File: config.mk
export PLATFORM = asap7
export DESIGN_NAME = priority_arbiter_tgco_flat
export DESIGN_NICKNAME = d
export VERILOG_FILES = /design/src/rtl/priority_arbiter_tgco_pkg.sv /design/src/rtl/priority_arbiter_tgco_if.sv /design/src/rtl/priority_arbiter_tgco_pick.sv /design/src/rtl/priority_arbiter_tgco.sv /design/src/flat_wrapper.sv
export SDC_FILE = /design/constraint.sdc
export NUM_CORES = 1
export LEC_CHECK = 0
export BUFFER_PORTS_ARGS = -buffer_cell BUFx2_ASAP7_75t_R
export CAP_MARGIN = 20
export CORE_MARGIN = 1
export CORE_UTILIZATION = 50
export CORNER = TC
export CTS_CLUSTER_DIAMETER = 30
export CTS_CLUSTER_SIZE = 16
export DETAILED_ROUTE_END_ITERATION = 8
export PLACE_DENSITY = 0.7
export SLEW_MARGIN = 0
export SYNTH_ARGS = -nofsm -noshare
export SYNTH_HDL_FRONTEND = slang
export SYNTH_SLANG_ARGS = --single-unit
File: constraint.sdc
# times in ps, capacitances in fF
create_clock -name clk -period 640 [get_ports clk]
set_input_delay 96 -clock clk [delete_from_list [all_inputs] [get_ports clk]]
set_output_delay 96 -clock clk [all_outputs]
set_load 0.5 [all_outputs]
File: src/rtl/priority_arbiter_tgco_pkg.sv
// Shared types and constants for the tgco priority arbiter.
// Grant codes are one-based, with zero meaning "no grant".
package tgco_arb_pkg;

  typedef enum logic {
    ST_IDLE  = 1'b0,
    ST_GRANT = 1'b1
  } state_t;

  localparam int GRANT_NONE = 0;

  // Supported requester count range.
  localparam int N_MIN = 2;
  localparam int N_MAX = 16;

endpackage

File: src/rtl/priority_arbiter_tgco_if.sv
// Requester/arbiter bundle for priority_arbiter_tgco.
// Handshake: req is level-sensitive. release_grant is honoured only while
// grant_valid=1. All grant outputs are registered and change one cycle
// after the edge that sampled the deciding inputs.
interface priority_arbiter_tgco_if #(
  parameter int N = 4
);
  localparam int W = $clog2(N + 1);

  logic [N-1:0] req;
  logic         mode;
  // Named release_grant because "release" is a reserved word.
  logic         release_grant;
  logic         grant_valid;
  logic [W-1:0] grant_code;
  logic [N-1:0] grant_onehot;
  logic         timeout;

  modport master (
    output req, mode, release_grant,
    input  grant_valid, grant_code, grant_onehot, timeout
  );

  modport slave (
    input  req, mode, release_grant,
    output grant_valid, grant_code, grant_onehot, timeout
  );
endinterface

File: src/rtl/priority_arbiter_tgco_pick.sv
// Combinational winner search: rotate so ptr sits at the top, take the
// highest set bit, map back. Fixed mode is the same search anchored at N-1.
module priority_pick_tgco #(
  parameter int N  = 4,
  parameter int IW = $clog2(N)
) (
  input  logic [N-1:0]  cand,
  input  logic [IW-1:0] ptr,
  input  logic          mode,
  output logic          found,
  output logic [IW-1:0] win
);

  logic [IW-1:0] anchor;

  assign anchor = mode ? ptr : IW'(N - 1);

  always_comb begin
    found = 1'b0;
    win   = '0;
    // Ascending scan; the last hit is the highest rotated position.
    for (int j = 0; j < N; j++) begin
      int s;
      s = j + int'(anchor) + 1;
      if (s >= N) s = s - N;
      if (cand[s]) begin
        found = 1'b1;
        win   = IW'(s);
      end
    end
  end

endmodule

File: src/rtl/priority_arbiter_tgco.sv
// Registered N-way priority arbiter with fixed/round-robin selection,
// grant hold until release, and a hold timeout.
module priority_arbiter_tgco
  import tgco_arb_pkg::*;
#(
  parameter int N        = 4,
  parameter int MAX_HOLD = 8
) (
  input  logic                     clk,
  input  logic                     rst_n,
  priority_arbiter_tgco_if.slave   bus,
  output state_t                   dbg_state
);

  localparam int W         = $clog2(N + 1);
  localparam int IW        = $clog2(N);
  localparam int CW        = (MAX_HOLD < 1) ? 1 : $clog2(MAX_HOLD + 1);
  localparam int HOLD_LAST = (MAX_HOLD > 0) ? MAX_HOLD - 1 : 0;
  localparam int HOLD_SAT  = (MAX_HOLD > 0) ? MAX_HOLD : 0;

  state_t        state;
  logic [IW-1:0] holder;
  logic [IW-1:0] ptr;
  logic [CW-1:0] hold_cnt;
  logic          gv_q;
  logic [W-1:0]  code_q;
  logic [N-1:0]  onehot_q;
  logic          timeout_q;

  logic          holder_req;
  logic          timeout_hit;
  logic          end_of_grant;
  logic          arbitrate;
  logic [N-1:0]  cand;
  logic          found;
  logic [IW-1:0] win;

  assign holder_req   = bus.req[holder];
  assign timeout_hit  = (MAX_HOLD != 0) && (hold_cnt == CW'(HOLD_LAST));
  assign end_of_grant = (state == ST_GRANT) &&
                        (bus.release_grant || !holder_req || timeout_hit);
  assign arbitrate    = (state == ST_IDLE) || end_of_grant;
  // The outgoing holder is excluded only for the arbitration that ends it.
  assign cand         = (state == ST_IDLE) ? bus.req : (bus.req & ~onehot_q);

  priority_pick_tgco #(.N(N), .IW(IW)) u_pick (
    .cand  (cand),
    .ptr   (ptr),
    .mode  (bus.mode),
    .found (found),
    .win   (win)
  );

  always_ff @(posedge clk or negedge rst_n) begin
    if (!rst_n) begin
      state     <= ST_IDLE;
      holder    <= '0;
      ptr       <= IW'(N - 1);
      hold_cnt  <= '0;
      gv_q      <= 1'b0;
      code_q    <= W'(GRANT_NONE);
      onehot_q  <= '0;
      timeout_q <= 1'b0;
    end else begin
      timeout_q <= 1'b0;
      if (arbitrate) begin
        hold_cnt <= '0;
        if (end_of_grant && timeout_hit && !bus.release_grant && holder_req)
          timeout_q <= 1'b1;
        if (found) begin
          state    <= ST_GRANT;
          holder   <= win;
          ptr      <= (win == '0) ? IW'(N - 1) : win - 1'b1;
          gv_q     <= 1'b1;
          code_q   <= W'(win) + W'(1);
          onehot_q <= N'(1) << win;
        end else begin
          state    <= ST_IDLE;
          gv_q     <= 1'b0;
          code_q   <= W'(GRANT_NONE);
          onehot_q <= '0;
        end
      end else if (hold_cnt != CW'(HOLD_SAT)) begin
        hold_cnt <= hold_cnt + 1'b1;
      end
    end
  end

  assign bus.grant_valid  = gv_q;
  assign bus.grant_code   = code_q;
  assign bus.grant_onehot = onehot_q;
  assign bus.timeout      = timeout_q;
  assign dbg_state        = state;

endmodule

File: src/flat_wrapper.sv
// flat-port wrapper written by rule: the top's interface ports become plain ports
module priority_arbiter_tgco_flat import tgco_arb_pkg::*;
#(
  parameter int N        = 4,
  parameter int MAX_HOLD = 8
)
  (clk, rst_n, dbg_state, bus_req, bus_mode, bus_release_grant, bus_grant_valid, bus_grant_code, bus_grant_onehot, bus_timeout);
  priority_arbiter_tgco_if #(.N(N)) bus_i ();
  input  logic clk;
  input  logic rst_n;
  output state_t dbg_state;
  input wire logic [$bits(bus_i.req)-1:0] bus_req;
  input wire logic [$bits(bus_i.mode)-1:0] bus_mode;
  input wire logic [$bits(bus_i.release_grant)-1:0] bus_release_grant;
  output wire logic [$bits(bus_i.grant_valid)-1:0] bus_grant_valid;
  output wire logic [$bits(bus_i.grant_code)-1:0] bus_grant_code;
  output wire logic [$bits(bus_i.grant_onehot)-1:0] bus_grant_onehot;
  output wire logic [$bits(bus_i.timeout)-1:0] bus_timeout;
  assign bus_i.req = bus_req;
  assign bus_i.mode = bus_mode;
  assign bus_i.release_grant = bus_release_grant;
  assign bus_grant_valid = bus_i.grant_valid;
  assign bus_grant_code = bus_i.grant_code;
  assign bus_grant_onehot = bus_i.grant_onehot;
  assign bus_timeout = bus_i.timeout;
  priority_arbiter_tgco #(.N(N), .MAX_HOLD(MAX_HOLD)) u_core (.clk(clk), .rst_n(rst_n), .bus(bus_i), .dbg_state(dbg_state));
endmodule
==> impl_metrics.json, run 1 <==
{
  "startpoint_type": "register",
  "hold_violations": 0,
  "maxCapViolCount": 0,
  "drv_slew": 0,
  "row_count": 20,
  "n_antenna_cell": 0,
  "syn_avg_cell_area_um2": 0.132,
  "ys_top_cells_by_area": "DFFASRHQNx1 39%, AND2x2 6.7%, INVx1 4.7%",
  "synth_most_common_cell": "INVx1",
  "gp_congestion": 0.514,
  "drtIter0Drc": 19,
  "clockBufferDepth": 2,
  "tightest_slew_ps": 124,
  "design_area_um2": 18.6,
  "wire_per_inst_um": 1.40,
  "whs_ps": 52.5,
  "cts_max_level": 1,
  "path_clk_slew_ps": 28,
  "synthFlopType": "DFFASRHQNx1",
  "slowest_stage": "DFFASRHQNx1",
  "path_class": "reg2reg",
  "synth.ff_latch_count": 16,
  "finalClockSkew_ps": 3.43,
  "fin_ws_ps": 311,
  "postCtsSetupRepairBufs": 0,
  "crit_required_ps": 664,
  "final_util": 0.620,
  "wl_um": 264,
  "port_buffers": 17,
  "yosysSeqAreaShare": 0.386,
  "cts_inserted_buffers": 3,
  "rsz0062_at_grt": "no",
  "fin_crit_ps": 329,
  "syn_inst": 119,
  "synth_cell_type_count": 29,
  "drive_above_1_share": 0.349,
  "pre_cts_ws_ps": 283,
  "grt_usage": 0.0590,
  "grt_pass1_vias": 999,
  "synth_area_leader_cell": "DFFASRHQNx1",
  "post-route-period-util": 0.513,
  "overflow": 0,
  "leakage_nw": 11.8,
  "m2Wirelength_um": 109,
  "core_area_um2": 30.0,
  "vias": 1096,
  "peakVddDrop_mv": 4.33,
  "worstPathArrival_ps": 352,
  "hold_class": "in2async",
  "synth_common_cells": "17 x INVx1, 16 x DFFASRHQNx1, 12 x AND2x2, 8 x NAND2x1",
  "status": "finished clean",
  "setup_viol": 0,
  "critical-path-top-delay-family": "flip-flops",
  "netlist_area_um2": 15.7,
  "cp-end-kind": "register",
  "clock-sinks": 16,
  "max_freq_mhz": 3040,
  "detail-route-antenna-nets": 0,
  "ys_async_sr_fraction": 1.00,
  "drc_errors": 0,
  "crit_cells": 7,
  "syn2layout_area_growth_pct": 18.6,
  "yosysWarnings": 1,
  "crit_path_cell_trace": "XOR2x2 > AND2x2 > AO22x1 > OR3x1 > AO32x1 > OR2x2 > OAI22x1",
  "dr_wl_m3_um": 119,
  "grt_max_degree": 17,
  "die_h_um": 7.60,
  "dr_wl_m4_um": 30,
  "maxSlewHeadroom": 0.611,
  "dp_hpwl_um": 217,
  "ios": 18,
  "cts_resized": 0,
  "hold_buffers": 0,
  "cts_tree": "built",
  "cp_num_buf_inv": 0,
  "cp_max_fo": 7,
  "dieArea_um2": 57.8,
  "n_fill_cell": 168,
  "power_density_nw_per_um2": 9540,
  "clockRootBuffer": "BUFx2",
  "tns_ps": 0,
  "start_util": 0.523,
  "avgViaCountPerCell": 5.80,
  "fin_nets": 158,
  "cpPeakStageDelay_ps": 91,
  "ff2ff_path_depth": 7,
  "place_area_um2": 18.2,
  "drt_pass1_iterations": 4,
  "die-width_um": 7.60,
  "clk_latency_ps": 44,
  "synth_top_cell_area_share": 0.386,
  "grt_pass1_wl_um": 443
}
## through the flow
stage	power, W	cells
CTS	0.000178	189
floorplan	0.000146	134
detailed placement	0.000160	185
global route	0.000185	189
global placement	0.000158	185
finish	0.000178	189
## power by group
part	switching (W)	leakage (nW)	total, W	internal (W)
Combinational	0.0000528	8.67	0.000104	0.0000516
Clock	0.00000902	0.443	0.0000191	0.0000100
Sequential	0.0000127	2.63	0.0000541	0.0000414
Total	0.0000745	11.8	0.000178	0.000103
## registers in the layout, indices dropped and copies added, names as in the netlist
name / cells
u_core.bus.timeout: 1
u_core.dbg_state: 1
u_core.bus.grant_onehot: 4
u_core.ptr: 2
u_core.hold_cnt: 4
u_core.holder: 2
u_core.bus.grant_code: 2
## worst reg2reg max path, stage delays in order, from the launching register on
cell         delay, ps
DFFASRHQNx1         91
XOR2x2              42
AND2x2              21
AO22x1              28
OR3x1               29
AO32x1              43
OR2x2               36
OAI22x1             18
## final timing paths
| kind | from | endpoint | slack [ps] |
|---|---|---|---|
| min | rst_n | u_core.bus.grant_onehot[3] | 52 |
| max | u_core.ptr[0] | u_core.bus.grant_onehot[3] | 311 |
| min reg2reg | u_core.bus.grant_code[0] | u_core.bus.grant_code[0] | 56 |
| max reg2reg | u_core.ptr[0] | u_core.bus.grant_onehot[3] | 311 |
| min in group clk | u_core.bus.grant_code[0] | u_core.bus.grant_code[0] | 56 |
| max in group asynchronous | rst_n | u_core.ptr[0] | 544 |
## placed cells by master, fill, tap and decap left out, drive strengths merged
master	n
AND4	2
NAND2	9
XNOR2	1
OA21	6
INV	17
NOR2	5
AND2	12
OAI21	6
DFFASRHQN	16
AO211	1
NAND3	1
OA211	2
OR4	1
AND3	6
OAI22	4
AO22	2
TIEHI	16
AO32	3
AO21	3
OR2	5
XOR2	2
AOI21	3
OR3	5
BUF	21
## cell families (layout without fill, tap and decap cells)
| family | Yosys count | count (layout) | share of synthesized area |
|---|---|---|---|
| AOI/OAI and AO/OA | 30 | 30 | 0.230 |
| xor gates and xnor gates | 3 | 3 | 0.0316 |
| buffers and inverters | 23 | 38 | 0.0817 |
| DFF | 16 | 16 | 0.386 |
| other | 1 | 16 | 0.00279 |
| and+or+nand+nor | 46 | 46 | 0.267 |
## per-layer routing
layer,share of wire,global-route usage,up-vias
M1,-,-,439
M2,0.41,0.148,582
M3,0.45,0.107,65
M4,0.11,0.0200,10
M5,0.015,0.0167,0
M6,0,0,0
M7,0,0,-
## layout make-up
| type | instances | area [um^2] | share of cell area |
|---|---|---|---|
| tap | 40 | 1.17 | 0.0626 |
| clock buffer | 4 | 0.394 | 0.0211 |
| inverter | 17 | 0.744 | 0.0399 |
| tie | 16 | 0.700 | 0.0376 |
| timing repair buffer | 17 | 1.24 | 0.0666 |
| multi-input combinational | 79 | 8.31 | 0.446 |
| sequential | 16 | 6.07 | 0.326 |
No activity file was read; power rests on OpenSTA's default activity.
==> run 2, diff against run 1 <==
ABC_AREA = 1   (was default)
PLACE_DENSITY = 0.72   (was 0.7)
clock period = 300 ps   (was 640 ps; I/O delays follow)
==> impl_metrics.json, run 2 <==
{
  "max_freq_mhz": 3210,
  "crit_path_cell_trace": "AND2x4 > BUFx6f > AOI21x1 > OAI21x1 > NAND2x1 > NAND2x1 > AOI21x1 > NOR2x2 > NAND2x2 > OA21x2",
  "critical-path-top-delay-family": "simple AND/OR/NAND/NOR gates",
  "setup_viol": 5,
  "die-width_um": 7.92,
  "dp_cells": 224,
  "cp_num_buf_inv": 1,
  "peakVddDrop_mv": 12.0,
  "power_density_nw_per_um2": 22600,
  "grt_usage": 0.0681,
  "cts_inserted_buffers": 3,
  "hold_buffers": 0,
  "swShare": 0.459,
  "seqPwrFrac": 0.219,
  "syn_avg_cell_area_um2": 0.126,
  "die_h_um": 7.92,
  "avgViaCountPerCell": 5.36,
  "wl_um": 327,
  "tightest_slew_ps": 71.1,
  "hold_class": "in2async",
  "synth.ff_latch_count": 16,
  "p_int_w": 0.000286,
  "combinationalPowerShare": 0.703,
  "worstPathArrival_ps": 343,
  "cts_tree": "built",
  "clock-sinks": 16,
  "row_count": 21,
  "gp_congestion": 0.495,
  "dieArea_um2": 62.6,
  "violations": "negative setup slack",
  "drt_pass1_iterations": 2,
  "wire_per_inst_um": 1.36,
  "maxSlewHeadroom": 0.778,
  "synthFlopType": "DFFASRHQNx1",
  "grt_pass1_vias": 1245,
  "power.clock.fraction": 0.078,
  "dr_wl_m3_um": 168,
  "drv_slew": 0,
  "grt_max_degree": 17,
  "cts_max_level": 1,
  "finalClockSkew_ps": 3.39,
  "ios": 18,
  "drc_errors": 0,
  "p_switching_w": 0.000243,
  "netlist_area_um2": 17.5,
  "post-route-period-util": 1.04,
  "yosysSeqAreaShare": 0.347,
  "ys_top_cells_by_area": "DFFASRHQNx1 35%, OAI21x1 15%, NAND2x1 7.5%",
  "rsz0062_at_grt": "yes",
  "start_util": 0.524,
  "ys_async_sr_fraction": 1.00,
  "synth_top_cell_area_share": 0.347,
  "place_area_um2": 21.6,
  "clk_latency_ps": 44,
  "synth_cell_type_count": 22,
  "clockBufferDepth": 2,
  "cp_max_fo": 7,
  "cpPeakStageDelay_ps": 85,
  "detail-route-antenna-nets": 0,
  "vias": 1287,
  "startpoint_type": "register",
  "syn_inst": 139,
  "status": "complete, but fails checks",
  "design_area_um2": 23.4,
  "drtIter0Drc": 12,
  "hold_violations": 0,
  "maxCapViolCount": 0,
  "crit_required_ps": 331,
  "path_clk_slew_ps": 28,
  "path_class": "reg2reg",
  "slowest_stage": "DFFASRHQNx1",
  "port_buffers": 17,
  "fin_nets": 207,
  "final_cells": 240,
  "dr_wl_m4_um": 27,
  "whs_ps": 1.66,
  "drive_above_1_share": 0.348,
  "fin_ws_ps": -11.9,
  "grt_pass1_wl_um": 526,
  "synth_area_leader_cell": "DFFASRHQNx1",
  "clockRootBuffer": "BUFx2",
  "fin_crit_ps": 312,
  "n_antenna_cell": 0,
  "pre_cts_ws_ps": -14.0,
  "m2Wirelength_um": 125,
  "synth_common_cells": "23 x INVx1, 23 x OAI21x1, 16 x DFFASRHQNx1, 15 x NAND2x1, 15 x NOR2x1",
  "leakage_nw": 16.9,
  "final_cell_mix": "23 x INVx1, 23 x OAI21x1, 22 x BUFx3",
  "yosysWarnings": 1,
  "p_total_w": 0.000530,
  "overflow": 0,
  "syn2layout_area_growth_pct": 33.8,
  "dp_hpwl_um": 265,
  "core_area_um2": 33.4,
  "cp-end-kind": "register"
}
[run 2: cell types whose count changed in the layout (fill, tap and decap cells not counted), moves of 5 or more]
cell	previous run	this run
AND2x2	12	6
AND2x4	0	5
AOI21x1	3	10
BUFx3	0	22
INVx1	17	23
NAND2x1	8	16
NOR2x1	5	13
OAI21x1	6	23
OR2x2	5	0
[run 2: power by group through the flow]
stage               Clock (W)  Combinational [W]  Sequential, W
global placement            0           0.000329       0.000117
global route        0.0000441           0.000389       0.000118
detailed placement          0           0.000333       0.000117
CTS                 0.0000422           0.000361       0.000116
finish              0.0000411           0.000373       0.000116
floorplan                   0           0.000258       0.000114
[run 2: path summary, 6_finish.rpt]
check                                         start                        to  slack, ps  cells after the start
setup / recovery                      u_core.ptr[0]          u_core.holder[0]        -12                     10
hold / removal                                rst_n          u_core.dbg_state          2                      1
hold reg to reg            u_core.bus.grant_code[0]  u_core.bus.grant_code[0]         56                      1
max in group asynchronous                     rst_n             u_core.ptr[1]        254                      1
setup reg to reg                      u_core.ptr[0]          u_core.holder[0]        -12                     10
min in group clk           u_core.bus.grant_code[0]  u_core.bus.grant_code[0]         56                      1
[run 2: what timing repair did]
action | 4_1_cts | 5_1_grt
setup buffers | 6 | 5
pin swaps | 17 | 8
cloned | 1 | 0
gates resized for setup | 1 | 3
setup endpoints to repair | 6 | 10
[run 2: layout make-up]
class / count / area [um^2]
Multi-Input combinational cell: 95 / 10.3
Fill cell: 188 / 9.97
Sequential cell: 16 / 6.07
Timing Repair Buffer: 42 / 3.60
Tap cell: 42 / 1.22
Inverter: 25 / 1.12
Tie cell: 16 / 0.700
Clock buffer: 4 / 0.394
[run 2: logic make-up after synthesis]
group | share of synthesized area
and+or+nand+nor | 0.301
AOI/OAI and AO/OA | 0.250
buffers and inverters | 0.0808
DFF | 0.347
xor gates and xnor gates | 0.0192
other | 0.00250
[run 2: metal layers]
metal | up-vias | part of all wire | GRT usage
M7 | - | 0 | 0
M4 | 8 | 0.083 | 0.0234
M2 | 691 | 0.38 | 0.148
M6 | 0 | 0 | 0
M1 | 536 | - | -
M3 | 52 | 0.51 | 0.142
M5 | 0 | 0.015 | 0.0186
[run 2: per-stage QoR]
step | utilization | setup TNS, ps
2_1_floorplan | - | -3.81
3_3_place_gp | 0.647 | -22.4
3_5_place_dp | 0.647 | -44.9
4_1_cts | 0.681 | -30.0
5_1_grt | 0.701 | -120
6_report | 0.701 | -34.3
==> run 3, diff against run 2 <==
PLACE_DENSITY = 0.85   (was 0.72)
==> impl_metrics.json, run 3 (synthesis results as in run 2) <==
{
  "grt_usage": 0.0697,
  "max_freq_mhz": 3170,
  "rsz0062_at_grt": "yes",
  "ff2ff_setup_slack_ps": -16,
  "peakVddDrop_mv": 13.0,
  "drc_errors": 0,
  "crit_path_cell_trace": "NAND2x2 > NOR2x1 > OAI21x1 > AND2x4 > OAI21x1 > NOR2x2 > NOR2x2 > NAND2x2 > OA21x2",
  "clk_latency_ps": 42,
  "power_density_nw_per_um2": 22100,
  "core_area_um2": 33.4,
  "critical-path-top-delay-family": "simple AND/OR/NAND/NOR gates",
  "cpPeakStageDelay_ps": 80,
  "drv_slew": 0,
  "use_m4": 0.0275,
  "hold_class": "in2async",
  "port_buffers": 17,
  "n_antenna_cell": 0,
  "violations": "negative setup slack",
  "fin_crit_ps": 316,
  "cp_num_buf_inv": 0,
  "ff2ff_path_depth": 9,
  "dieArea_um2": 62.6,
  "maxSlewHeadroom": 0.785,
  "drive_above_1_share": 0.316,
  "m2_usage": 0.155,
  "overflow": 0,
  "path_class": "reg2reg",
  "ios": 18,
  "drt_pass1_iterations": 2,
  "tightest_slew_ps": 68.7,
  "worstPathArrival_ps": 342,
  "cts_inserted_buffers": 3,
  "startpoint_type": "register",
  "slowest_stage": "DFFASRHQNx1",
  "post-route-period-util": 1.05,
  "path_clk_slew_ps": 25,
  "syn2layout_area_growth_pct": 27.9,
  "clock-sinks": 16,
  "hold_violations": 0,
  "top_usage_layer": "M2",
  "clockRootBuffer": "BUFx2",
  "die-width_um": 7.92,
  "grt_pass1_vias": 1248,
  "use_m3": 0.144,
  "cp-end-kind": "register",
  "leakage_nw": 15.6,
  "fin_nets": 200,
  "clockBufferDepth": 2,
  "drtIter0Drc": 51,
  "wire_per_inst_um": 1.34,
  "cp_max_fo": 8,
  "die_h_um": 7.92,
  "detail-route-antenna-nets": 0,
  "cts_max_level": 1,
  "fin_ws_ps": -15.8,
  "grt_pass1_wl_um": 548,
  "row_count": 21,
  "reg2reg_from": "u_core.ptr[0]",
  "r2r_end": "u_core.holder[0]",
  "vias": 1280,
  "gp_congestion": 0.529,
  "dp_hpwl_um": 270,
  "avgViaCountPerCell": 5.52,
  "final_cell_mix": "23 x INVx1, 23 x OAI21x1, 20 x BUFx2",
  "finalClockSkew_ps": 3.29,
  "tns_ps": -58.2,
  "cts_tree": "built",
  "dp_cells": 226,
  "start_util": 0.524,
  "final_cells": 232,
  "wl_um": 312,
  "crit_required_ps": 326,
  "setup_viol": 8,
  "grt_max_degree": 17,
  "maxCapViolCount": 0,
  "status": "complete, but fails checks"
}
run 3: cell count changes in the layout (fill, tap and decap cells not counted):
cell / change
NOR2x2: -2
BUFx8: -1
NAND2x1: -1
BUFx6f: -1
AND2x4: -1
AND2x2: +1
BUFx3: -5
NOR2x1: +2
run 3: power breakdown:
part	internal [W]	switching [W]	leakage (nW)
registers	0.0000929	0.0000227	2.67
clock network	0.0000104	0.0000174	0.205
logic	0.000157	0.000194	12.7
total	0.000260	0.000234	15.6
run 3: timing repair:
item                                    CTS  global route
endpoints found under the setup margin    7            10
gates resized for setup                   1             0
pin swaps                                 9             2
hold buffers                              0             0
setup buffers                             2             1
run 3: metrics by stage:
stage               worst slack (ps)   util  total power, W  area, um^2  hold WS (ps)
floorplan                      -1.94      -        0.000372        18.2          18.3
global placement               -10.0  0.654        0.000450        21.8          54.8
detailed placement             -12.6  0.654        0.000457        21.8          55.4
CTS                            -16.8  0.668        0.000494        22.3          4.11
global route                   -27.9  0.671        0.000515        22.4          2.78
finish                         -15.8  0.671        0.000494        22.4          3.82
run 3: area by class of cell:
cell class              instances  area [um^2]
flip-flops and latches         16         6.07
well taps                      42         1.22
multi-input cells              94         10.0
clock buffers                   3        0.219
inverters                      25         1.12
tie cells                      16        0.700
fillers                       186         11.0
repair buffers                 36         3.02
run 3: worst max-delay path by stage:
stage | startpoint | endpoint | slack [ps] | cells past startpoint
finish | u_core.ptr[0] | u_core.holder[0] | -16 | 9
global route | u_core.ptr[0] | u_core.holder[0] | -28 | 9
CTS | u_core.ptr[0] | u_core.holder[0] | -17 | 9
detailed placement | u_core.ptr[0] | u_core.holder[0] | -13 | 9
global placement | u_core.ptr[0] | u_core.holder[0] | -10 | 9
floorplan | u_core.ptr[0] | u_core.holder[0] | -2 | 8
run 3: metal layers:
metal | vias to the layer above | wire [um]
M7 | - | 0
M6 | 0 | 0
M5 | 0 | 6
M4 | 8 | 25
M3 | 68 | 157
M2 | 684 | 123
M1 | 520 | -
